**src/rtl/apb_regfile_slave.sv**
```systemverilog
// APB completer: NUM_RW read/write registers, NUM_RO read-only status words, wait states, pslverr.
// Optional byte-strobe support is enabled by defining APB_REGFILE_PSTRB_EN.
module apb_regfile_slave #(
    parameter int DATA_W      = 32,
    parameter int ADDR_W      = 8,
    parameter int NUM_RW      = 4,
    parameter int NUM_RO      = 2,
    parameter int WAIT_STATES = 0,
    parameter logic [DATA_W-1:0] RESET_VAL = '0,
    localparam int RO_CNT     = (NUM_RO > 0) ? NUM_RO : 1
) (
    input  logic                     pclk,
    input  logic                     preset,
    input  logic                     psel,
    input  logic                     penable,
    input  logic                     pwrite,
    input  logic [ADDR_W-1:0]        paddr,
    input  logic [DATA_W-1:0]        pwdata,
`ifdef APB_REGFILE_PSTRB_EN
    input  logic [DATA_W/8-1:0]      pstrb,
`endif
    output logic                     pready,
    output logic [DATA_W-1:0]        prdata,
    output logic                     pslverr,
    input  logic [RO_CNT*DATA_W-1:0] ro_data,
    output logic [NUM_RW*DATA_W-1:0] rw_data,
    output logic [NUM_RW-1:0]        wr_pulse
);

    typedef enum logic {
        IDLE,
        ACCESS
    } state_t;

    state_t             state;
    state_t             next_state;
    logic [3:0]         cnt;
    logic [3:0]         next_cnt;
    logic [31:0]        idx;
    logic               is_rw;
    logic               is_ro;
    logic               complete;
    logic               wr_en;
    logic [DATA_W/8-1:0] lane_en;

    always_ff @(posedge pclk) begin
        if (preset) begin
            state <= IDLE;
            cnt   <= '0;
        end else begin
            state <= next_state;
            cnt   <= next_cnt;
        end
    end

    // A setup phase is required to leave IDLE; dropping psel in ACCESS aborts.
    always_comb begin
        next_state = state;
        next_cnt   = cnt;
        pready     = 1'b0;
        unique case (state)
            IDLE: begin
                if (psel && !penable) begin
                    next_state = ACCESS;
                    next_cnt   = 4'(WAIT_STATES);
                end
            end
            ACCESS: begin
                pready = (cnt == 4'd0);
                if (!psel) begin
                    next_state = IDLE;
                    next_cnt   = '0;
                end else if (cnt != 4'd0) begin
                    next_cnt = cnt - 4'd1;
                end else if (penable) begin
                    next_state = IDLE;
                end
            end
            default: begin
                next_state = IDLE;
                next_cnt   = '0;
            end
        endcase
    end

    // The two ignored address bits still pass through the shift, so every paddr bit is consumed.
    assign idx      = 32'(paddr >> 2);
    assign is_rw    = (idx < NUM_RW);
    assign is_ro    = !is_rw && (idx < NUM_RW + NUM_RO);
    assign complete = pready && psel && penable;
    assign wr_en    = complete && pwrite && is_rw;

`ifdef APB_REGFILE_PSTRB_EN
    assign lane_en = pstrb;
`else
    assign lane_en = '1;
`endif

    always_comb begin
        prdata  = '0;
        pslverr = 1'b0;
        if (pready) begin
            for (int i = 0; i < NUM_RW; i++) begin
                if (idx == 32'(i)) prdata = rw_data[i*DATA_W +: DATA_W];
            end
            for (int k = 0; k < NUM_RO; k++) begin
                if (idx == 32'(NUM_RW + k)) prdata = ro_data[k*DATA_W +: DATA_W];
            end
            pslverr = pwrite ? !is_rw : !(is_rw || is_ro);
        end
    end

    always_ff @(posedge pclk) begin
        if (preset) begin
            rw_data  <= {NUM_RW{RESET_VAL}};
            wr_pulse <= '0;
        end else begin
            wr_pulse <= '0;
            for (int i = 0; i < NUM_RW; i++) begin
                if (wr_en && idx == 32'(i)) begin
                    wr_pulse[i] <= 1'b1;
                    for (int b = 0; b < DATA_W/8; b++) begin
                        if (lane_en[b]) rw_data[i*DATA_W + b*8 +: 8] <= pwdata[b*8 +: 8];
                    end
                end
            end
        end
    end

endmodule

```
**config.mk**
```make
export PLATFORM = asap7
export DESIGN_NAME = apb_regfile_slave
export DESIGN_NICKNAME = d
export VERILOG_FILES = /design/src/rtl/apb_regfile_slave.sv
export SDC_FILE = /design/constraint.sdc
export NUM_CORES = 1
export LEC_CHECK = 0
export BUFFER_PORTS_ARGS = -buffer_cell BUFx2_ASAP7_75t_R
export CAP_MARGIN = 10
export CORE_MARGIN = 2
export CORE_UTILIZATION = 35
export CORNER = TC
export DETAILED_ROUTE_END_ITERATION = 10
export PLACE_DENSITY = 0.62
export RECOVER_POWER = 100
export SYNTH_ARGS = -nofsm -noshare
export SYNTH_HDL_FRONTEND = slang
export SYNTH_SLANG_ARGS = --single-unit
export TNS_END_PERCENT = 1
```
**constraint.sdc**
```tcl
# times in ps, capacitances in fF
create_clock -name pclk -period 420 [get_ports pclk]
set_input_delay 84 -clock pclk [delete_from_list [all_inputs] [get_ports pclk]]
set_output_delay 84 -clock pclk [all_outputs]
set_load 2 [all_outputs]
```
Word level (Yosys, flattened, before mapping)
Cells that the tools add are included.

word-level totals
  output and inout port bits = 166
  register bits = 137
  input bits = 109

cells by class
  add/subtract/negate cells = 1
  bitwise gates (word level) = 1
  reductions and logical operators = 18
  order comparisons = 2
  equal/unequal tests = 7
  mux-type cells = 23

operators by type and width
  cell                                                  number
  2-to-1 mux 32 bit                                     7
  logical NOT 32 bit                                    1
  equality test 6 x 2 -> 1 bit (second input constant)  2
  equality test 6 x 3 -> 1 bit (second input constant)  2
  < comparator 6 x 3 -> 1 bit (second input constant)   2
  2-to-1 mux 4 bit                                      3
  2-to-1 mux 1 bit                                      11
  logical AND 1 bit                                     10
  one-hot mux 4 bit (2 select lines)                    1
  equality test 6 x 1 -> 1 bit (second input constant)  1
  logical NOT 4 bit                                     1
  nonzero test 4 bit                                    1
  subtractor 4 x 1 -> 4 bit (second input constant)     1
  logical NOT 1 bit                                     3
  != test 3 x 2 -> 1 bit (second input constant)        1
  != test 2 bit (second input constant)                 1
  one-hot mux 1 bit (2 select lines)                    1
  AND reduction 2 bit                                   1
  logical OR 1 bit                                      1
  NOT 1 bit                                             1

Depth between registers and ports, before layout
Gate-level depths: netlist of run 1.

  depth in word-level cells = 8
  depth in mapped cells = 7
  mapped depth without buffers = 5

Worst setup path after synthesis of run 1
Ideal clock, no wire load.

  kind = input-to-output
  from = in paddr[2]
  to = out prdata[4]
  data arrival time = 277.1 ps
  path slack = 58.9 ps
  cell stages on the path = 7
  cells stage by stage = BUFx2 OR2x2 BUFx2 NOR2x1 BUFx2 AO221x1 OA21x2

on the way
  longest elaborated chain between the ends = 8
  elaborated cells on any way between the ends = 13
  classes of those cells = eq/ne (5); mux (7); reduce/logical (1)

ends and longest elaborated chain
  element                          RTL line  text
  from (decl)                      17        input logic [ADDR_W-1:0] paddr,
  logical NOT 32 bit               104       if (idx == 32'(i)) prdata = rw_data[i*DATA_W +: DATA_W];
  2-to-1 mux 32 bit (4 in series)  104
  2-to-1 mux 32 bit                107       if (idx == 32'(NUM_RW + k)) prdata = ro_data[k*DATA_W +: DATA_W];
  2-to-1 mux 32 bit (*)            107
  2-to-1 mux 32 bit (*)            102       if (pready) begin
  to (decl)                        23        output logic [DATA_W-1:0] prdata,

Mark *: on every way between the ends. The rest lies on a longest branch, timed or not.

Worst setup path in the final report of run 1
  from = in paddr[7]
  to = out prdata[0]

Same word-level chain as after synthesis.

==> results.json, run 1 <==
{
  "hold_class": "input pin to register",
  "clock_latency_ps": 84,
  "drive_above_1_share": 0.497,
  "synth-seq-area-share": 0.370,
  "utilization": 0.440,
  "grt_max_degree": 58,
  "wl_per_cell_um": 3.17,
  "cts_max_level": 4,
  "final_antenna_net_count": 0,
  "start_kind": "input pin",
  "status": "complete, no violations",
  "cts_made_buffers": 17,
  "grt_pass1_wl_mm": 5.34,
  "hpwl_mm": 2.67,
  "avgSynthCellArea_um2": 0.133,
  "totalWireLength_mm": 3.77,
  "syn_inst": 814,
  "vias": 9696,
  "synthFlopType": "DFFHQNx1",
  "grt_pass1_vias": 8540,
  "ys_types": 30,
  "tightest_slew_ps": 139,
  "drt_iter0_drc": 177,
  "min_period_over_period": 0.981,
  "peakVddDrop_v": 0.00211,
  "worst-setup-path-type": "input pin to output port",
  "place_ws_ps": 4.06,
  "syn_area_um2": 108,
  "portBuffers": 272,
  "critical_path_arrival_ps": 328,
  "top_level_ports": 275,
  "final_cell_mix": "277 x BUFx2, 170 x INVx1, 137 x DFFHQNx1, 129 x OR4x1, 129 x OA211x2",
  "slew-limit-headroom": 0.567,
  "clk_pin_slew_ps": 16,
  "syn-num-nets": 923,
  "synthArstFlopShare": 0,
  "avgViaCountPerCell": 8.17,
  "die_x_um": 21.6,
  "cts_tree": "done",
  "firstDrtPassIters": 4,
  "endpoint_kind": "output port",
  "whs_ps": 20.9,
  "hold_viol": 0,
  "grt_overflow": 0,
  "core-area_um2": 302,
  "numClockSinks": 137,
  "fmax_mhz": 2430,
  "rsz0062_at_grt": "true",
  "clockRootBuffer": "BUFx4",
  "gr-usage-all-layers": 0.0930,
  "drv_slew": 0,
  "crit_fanout": 15,
  "syn_to_final_growth_pct": 23.1,
  "cts_buffer_depth": 2,
  "layout_commonest_cell": "BUFx2",
  "setup_viol": 0,
  "ys_ff_latch": 137,
  "globalplace.congestion": 0.563,
  "remaining_drc_errors": 0,
  "setup_ws_ps": 7.93,
  "p_per_area_mw_per_mm2": 6450,
  "min_period_ps": 412,
  "maxCapViolations": 0,
  "fin_worst_skew_ps": 4.93,
  "die-area_um2": 465,
  "yosysWarnings": 1,
  "critPathRequiredTime_ps": 336,
  "leakage_uw": 0.132,
  "nFillCells": 1615,
  "start_util": 0.357,
  "rows": 64,
  "nNetsFinal": 1157,
  "die_h_um": 21.6,
  "diodes": 0
}
through the flow:
step	TNS (ps)	std cells	cell area (um2)	power (uW)
finish	0	1187	133	857
global route	-1.95	1187	133	874
CTS	0	1185	133	861
detailed placement	0	1155	127	455
global placement	0	1155	127	455
floorplan	0	814	108	428
synth_stat cells, types with 6 or more instances:
library cell	count	share of area
AOI221x1	56	0.11
OA222x2	28	0.045
OA21x2	14	0.013
OA211x2	129	0.14
BUFx2	63	0.043
OR3x1	8	0.0065
DFFHQNx1	137	0.37
INVx1	172	0.070
OR4x1	129	0.12
OR2x2	6	0.0049
BUFx6f	18	0.024
BUFx3	13	0.011
worst max-delay path, cell delays in order:
cell and delay (ps):
BUFx2 19, OR4x1 51, OR3x1 44, BUFx3 26, BUFx12f 20, OA222x2 37, AOI221x1 16, BUFx3 24
area by class of cell:
type	count	area, um2	area share
sequential	137	39.9	0.301
multi-input combinational	410	52.0	0.391
inverter	172	7.55	0.0568
tap	128	3.73	0.0281
timing repair buffer	310	24.0	0.181
clock inverter	10	1.18	0.00888
clock buffer	20	4.45	0.0335
state kept, by name, indices dropped and copies added, names as in the netlist:
name,flops
rw_data,128
cnt,4
wr_pulse,4
state,1
cells by family after synthesis:
| kind of cell | synth area share |
|---|---|
| AO/OA/AOI/OAI | 0.321 |
| AND/OR/NAND/NOR | 0.160 |
| buffers and inverters | 0.148 |
| flip-flops | 0.370 |
repair_timing:
item,CTS,global route
hold endpoints to repair,0,0
setup endpoints to repair,15,27
setup buffers,0,2
resized for setup,2,8
hold buffers,0,0
pin swaps,0,7
metal layers:
metal,share of wire,up-vias,routed length [um],global-route usage
M1,-,3525,-,-
M3,0.46,733,1740,0.183
M7,0,-,0,0
M4,0.11,190,420,0.0400
M5,0.050,0,190,0.0275
M2,0.38,5248,1420,0.203
M6,0,0,0,0
worst paths after layout:
| path | cells past startpoint | endpoint | slack [ps] | start |
|---|---|---|---|---|
| worst max register to register | 5 | rw_data[21]$_SDFFE_PP0P_ | 77 | cnt[0]$_SDFFE_PP0P_ |
| worst max-delay path | 8 | prdata[0] | 8 | paddr[7] |
| worst min-delay path | 2 | cnt[3]$_SDFFE_PP0P_ | 21 | preset |
| worst min register to register | 1 | cnt[3]$_SDFFE_PP0P_ | 54 | cnt[3]$_SDFFE_PP0P_ |
power by group:
group          leakage [uW]  switching, uW  internal [uW]
clock               0.00796            178            237
combinational        0.0940           34.5           20.4
sequential           0.0299          0.121            387
Note: power is estimated with default switching activity, not from simulation.
==> inputs of run 2 (changes only) <==
HOLD_SLACK_MARGIN = 10.0   (was not set)
MAX_ROUTING_LAYER = M5   (was not set)
clock period = 393 ps   (was 420 ps; I/O delays follow)
==> run 2 against run 1 <==
- clock skew is 0.75 ps higher
- register-to-register slack worse by 55 ps
- core utilization is 0.75 points higher
- wire length is 1.4% higher
- via count is 0.69% higher
- sequential share of layout area is 0.50 points lower
- cell area is 1.7% higher
- non-clock buffer count is 14 higher
- setup slack worse by 3.2 ps
- critical path depth is 1 lower
==> results.json, run 2 (synthesis gave the netlist of run 1 again) <==
{
  "gr-usage-all-layers": 0.122,
  "clockRootBuffer": "BUFx4",
  "remaining_drc_errors": 0,
  "firstDrtPassIters": 3,
  "crit_fanout": 29,
  "start_kind": "input pin",
  "drv_slew": 0,
  "hold_class": "input pin to register",
  "rows": 64,
  "status": "complete, no violations",
  "slew-limit-headroom": 0.245,
  "largest_reg_flops": 128,
  "wl_m2_mm": 1.42,
  "placed_area_um2": 128,
  "min_period_ps": 388,
  "cts_made_buffers": 17,
  "regMostFlops": "rw_data",
  "fin_worst_skew_ps": 5.67,
  "clk_pin_slew_ps": 16,
  "grt_max_degree": 56,
  "cts_max_level": 4,
  "grt_pass1_wl_mm": 5.41,
  "dp_cells": 1165,
  "final_cells": 1203,
  "top_level_ports": 275,
  "leakage_uw": 0.136,
  "min_period_over_period": 0.988,
  "grt_pass1_vias": 8810,
  "syn_to_final_growth_pct": 25.2,
  "final_cell_mix": "274 x BUFx2, 170 x INVx1, 137 x DFFHQNx1, 129 x OR4x1, 129 x OA211x2",
  "nFillCells": 1616,
  "numClockSinks": 137,
  "portBuffers": 272,
  "ctsHoldBuffers": 0,
  "layout_commonest_cell": "BUFx2",
  "wl_per_cell_um": 3.18,
  "setup_viol": 0,
  "fmax_mhz": 2580,
  "diodes": 0,
  "hold_viol": 0,
  "core-area_um2": 302,
  "start_util": 0.357,
  "reg_top3": "rw_data x128, cnt x4, wr_pulse x4",
  "vias": 9763,
  "final_antenna_net_count": 0,
  "die_x_um": 21.6,
  "worst-setup-path-type": "input pin to output port",
  "critPathRequiredTime_ps": 314,
  "tightest_slew_ps": 242,
  "p_per_area_mw_per_mm2": 6690,
  "die-area_um2": 465,
  "peakVddDrop_v": 0.00227,
  "drt_iter0_drc": 253,
  "critical_path_arrival_ps": 310,
  "endpoint_kind": "output port",
  "cts_buffer_depth": 2,
  "cts_tree": "done",
  "hpwl_mm": 2.69,
  "grt_overflow": 0,
  "avgViaCountPerCell": 8.12,
  "totalWireLength_mm": 3.82,
  "stdcell_area_um2": 135,
  "globalplace.congestion": 0.596,
  "nNetsFinal": 1171,
  "die_h_um": 21.6,
  "wl_m4_um": 405,
  "maxCapViolations": 0,
  "m3WireLength_mm": 1.80,
  "drive_above_1_share": 0.506,
  "clock_latency_ps": 84
}
==> run 2: cell type report <==
type / count / area, um2 / area share
Clock buffer: 20 / 3.99 / 0.0295
Sequential cell: 137 / 39.9 / 0.295
Multi-Input combinational cell: 410 / 52.1 / 0.385
Clock inverter: 12 / 2.10 / 0.0155
Tap cell: 128 / 3.73 / 0.0276
Timing Repair Buffer: 324 / 25.8 / 0.191
Inverter: 172 / 7.55 / 0.0559
==> run 2: what timing repair did <==
action                                  in CTS  in global routing
cloned                                       0                  2
setup buffers                                2                  2
endpoints found under the setup margin      32                 28
gates resized for setup                      7                 25
pin swaps                                    0                 21
==> run 2: worst paths after layout <==
kind                            start                   endpoint  slack (ps)  cells after the start
setup / recovery             paddr[6]                 prdata[22]           5                      7
hold / removal                 preset        cnt[3]$_SDFFE_PP0P_          14                      2
setup reg to reg  cnt[2]$_SDFFE_PP0P_  rw_data[113]$_SDFFE_PP0P_          23                      6
hold reg to reg   cnt[3]$_SDFFE_PP0P_        cnt[3]$_SDFFE_PP0P_          54                      1
==> run 2: routing by layer <==
metal,part of all wire,vias to the layer above,GRT usage
M7,0,-,-
M6,0,0,-
M5,0.052,0,0.0297
M4,0.11,177,0.0404
M3,0.47,684,0.187
M2,0.37,5347,0.201
M1,-,3555,-
==> run 2: power breakdown <==
group | internal (uW) | switching [uW]
Sequential | 413 | 0.159
Clock | 230 | 201
Combinational | 23.5 | 37.5
Total | 666 | 239
==> run 2: worst max-delay path, cell delays in order <==
cell and delay [ps]:
BUFx3 17, OR4x1 45, OR3x1 44, BUFx10 35, OA222x2 40, AOI221x1 15, BUFx2 25
==> run 2: per-stage QoR <==
| step | total power (uW) | hold WS, ps | utilization | TNS [ps] | setup slack [ps] |
|---|---|---|---|---|---|
| floorplan | 457 | 50.4 | - | 0 | 42.7 |
| global placement | 487 | 53.8 | 0.424 | -2.26 | -2.26 |
| detailed placement | 488 | 53.5 | 0.424 | -0.0367 | -0.0367 |
| finish | 905 | 14.5 | 0.447 | 0 | 4.69 |
| CTS | 907 | 14.8 | 0.445 | 0 | 1.34 |
| global route | 924 | 10.4 | 0.447 | -0.0629 | -0.0629 |
==> inputs of run 3 (changes only) <==
ABC_AREA = 1   (was not set)
CTS_CLUSTER_DIAMETER = 40   (was not set)
PLACE_DENSITY = 0.6   (was 0.62)
==> run 3 against run 2 <==
- hold slack better by 9.1 ps
- highest routed layer unchanged
- cell count is 27% higher
- critical path type unchanged
- flip-flop and latch count stayed put
- critical endpoint is now prdata[21]
- synthesized area is 23% higher
==> results.json, run 3 <==
{
  "yosysMostFrequentCell": "OAI21x1",
  "firstDrtPassIters": 3,
  "worst-setup-path-type": "input pin to output port",
  "fmax_mhz": 2580,
  "place_ws_ps": 6.22,
  "wl_per_cell_um": 2.50,
  "syn_area_um2": 133,
  "grtUsagem4": 0.0408,
  "leakage_uw": 0.168,
  "clockRootBuffer": "BUFx4",
  "yosysTopAreaCell": "DFFHQNx1",
  "peakVddDrop_v": 0.00338,
  "diodes": 0,
  "hold_viol": 0,
  "setup_ws_ps": 5.86,
  "min_period_ps": 387,
  "crit_fanout": 31,
  "synthFlopType": "DFFHQNx1",
  "grtUsagem2": 0.178,
  "synthTopCellsByArea": "DFFHQNx1 30%, OAI21x1 17%, AOI21x1 9.0%",
  "cts_buffer_depth": 2,
  "cts_made_buffers": 17,
  "globalplace.congestion": 0.585,
  "use_m3": 0.156,
  "remaining_drc_errors": 0,
  "die_x_um": 23.5,
  "grt_pass1_vias": 9482,
  "totalWireLength_mm": 3.82,
  "cts_tree": "done",
  "yosysWarnings": 1,
  "start_kind": "input pin",
  "tightest_slew_ps": 244,
  "synth.top_cell.area_share": 0.301,
  "synth-seq-area-share": 0.301,
  "crit_path_start": "paddr[5]",
  "drive_above_1_share": 0.330,
  "dp_cells": 1487,
  "rows": 71,
  "cts_max_level": 4,
  "slew-limit-headroom": 0.239,
  "grt-busiest-layer": "M2",
  "start_util": 0.357,
  "synthTopCellsByCount": "192 x OAI21x1, 176 x INVx1, 137 x DFFHQNx1, 110 x NOR2x1, 102 x AOI21x1",
  "drt_iter0_drc": 108,
  "grt_max_degree": 70,
  "cpMostUsedCell": "NOR2x1",
  "clock_latency_ps": 85,
  "grt_pass1_wl_mm": 5.68,
  "min_period_over_period": 0.985,
  "fin_worst_skew_ps": 4.44,
  "largest_reg_flops": 128,
  "crit_path_max_incr_delay_ps": 36,
  "critical_path_arrival_ps": 309,
  "syn_inst": 1091,
  "min_from": "pwdata[6]",
  "nNetsFinal": 1478,
  "avgViaCountPerCell": 6.72,
  "gr-usage-all-layers": 0.108,
  "rsz0062_at_grt": "true",
  "synthArstFlopShare": 0,
  "crit_chain": "BUFx2, NOR2x1, NAND3x1, NOR2x1, BUFx24, AOI22x1, AOI21x1, BUFx3",
  "final_cell_mix": "266 x BUFx2, 192 x OAI21x1, 172 x INVx1, 137 x DFFHQNx1, 109 x NOR2x1",
  "maxCapViolations": 0,
  "setup_viol": 0,
  "critPathRequiredTime_ps": 314,
  "numClockSinks": 137,
  "status": "complete, no violations",
  "reg2reg_from": "cnt[2]$_SDFFE_PP0P_",
  "drv_slew": 0,
  "final_antenna_net_count": 0,
  "reg_top3": "rw_data x128, cnt x4, wr_pulse x4",
  "ys_ff_latch": 137,
  "syn-num-nets": 1200,
  "avgSynthCellArea_um2": 0.122,
  "die-area_um2": 551,
  "clk_pin_slew_ps": 17,
  "layout_commonest_cell": "BUFx2",
  "die_h_um": 23.5,
  "hold_class": "input pin to register",
  "grt_overflow": 0,
  "ys_types": 29,
  "hpwl_mm": 2.92,
  "core-area_um2": 372,
  "cpMaxStageDelayCell": "BUFx24",
  "final_cells": 1524,
  "endpoint_kind": "output port",
  "top_level_ports": 275,
  "regMostFlops": "rw_data",
  "portBuffers": 272,
  "syn_to_final_growth_pct": 24.1,
  "vias": 10200,
  "p_per_area_mw_per_mm2": 6140
}
-- run 3: changes by cell type after synthesis, moves of 65 or more --
cell     previous run  this run
AOI21x1             0       102
AND2x2              4        69
OR4x1             129         1
OAI21x1             1       192
NAND3x1             1        70
OA211x2           129         0
NOR2x1              3       110
NAND2x1             3       101
-- run 3: critical path: cells and delay by family --
family                 cells  cell delay, ps
AOI/OAI and AO/OA          2              48
buffers and inverters      3              78
and+or+nand+nor            3              79
-- run 3: kinds of logic after synthesis --
kind of cell	synth area share
simple gates	0.284
compound gates	0.294
buf+inv	0.119
flops	0.301
xor+xnor	0.00121
-- run 3: cell type report --
type	instances	area [um2]
fill	1968	207
multi-input combinational	694	77.0
sequential	137	39.9
timing repair buffer	341	28.9
inverter	178	7.90
clock buffer	25	5.85
tap	142	4.14
clock inverter	7	0.875
-- run 3: worst paths after layout --
check,to,slack [ps],cells after the start
worst max-delay path,prdata[21],6,8
worst max register to register,rw_data[78]$_SDFFE_PP0P_,19,8
worst min register to register,rw_data[113]$_SDFFE_PP0P_,66,3
worst min-delay path,rw_data[38]$_SDFFE_PP0P_,24,3
-- run 3: through the flow --
step / util / hold WS (ps) / setup TNS, ps / cell area [um2] / total power [uW]
2_1_floorplan: - / 67.0 / 0 / 133 / 472
3_3_place_gp: 0.424 / 66.0 / 0 / 157 / 510
3_5_place_dp: 0.424 / 66.5 / 0 / 157 / 511
4_1_cts: 0.443 / 18.6 / 0 / 165 / 1020
5_1_grt: 0.443 / 16.7 / -51.8 / 165 / 1030
6_report: 0.443 / 23.6 / 0 / 165 / 1010
-- run 3: per-layer routing --
layer / up-vias / routed length (um) / share of wire
M6: 0 / 0 / 0
M3: 511 / 1700 / 0.45
M4: 157 / 378 / 0.099
M5: 0 / 233 / 0.061
M2: 5552 / 1500 / 0.39
M7: - / 0 / 0
M1: 4020 / - / -
-- run 3: repair_timing --
item / 4_1_cts / 5_1_grt
hold buffers: 0 / 0
setup buffers: 3 / 2
pin swaps: 1 / 2
gates resized for setup: 11 / 24
setup endpoints to repair: 34 / 33
gates cloned: 0 / 0
-- run 3: power by group --
part	internal, uW	total, uW	switching [uW]
Clock	325	514	188
Sequential	414	414	0.0996
Combinational	30.3	83.4	53.0
Total	769	1010	242
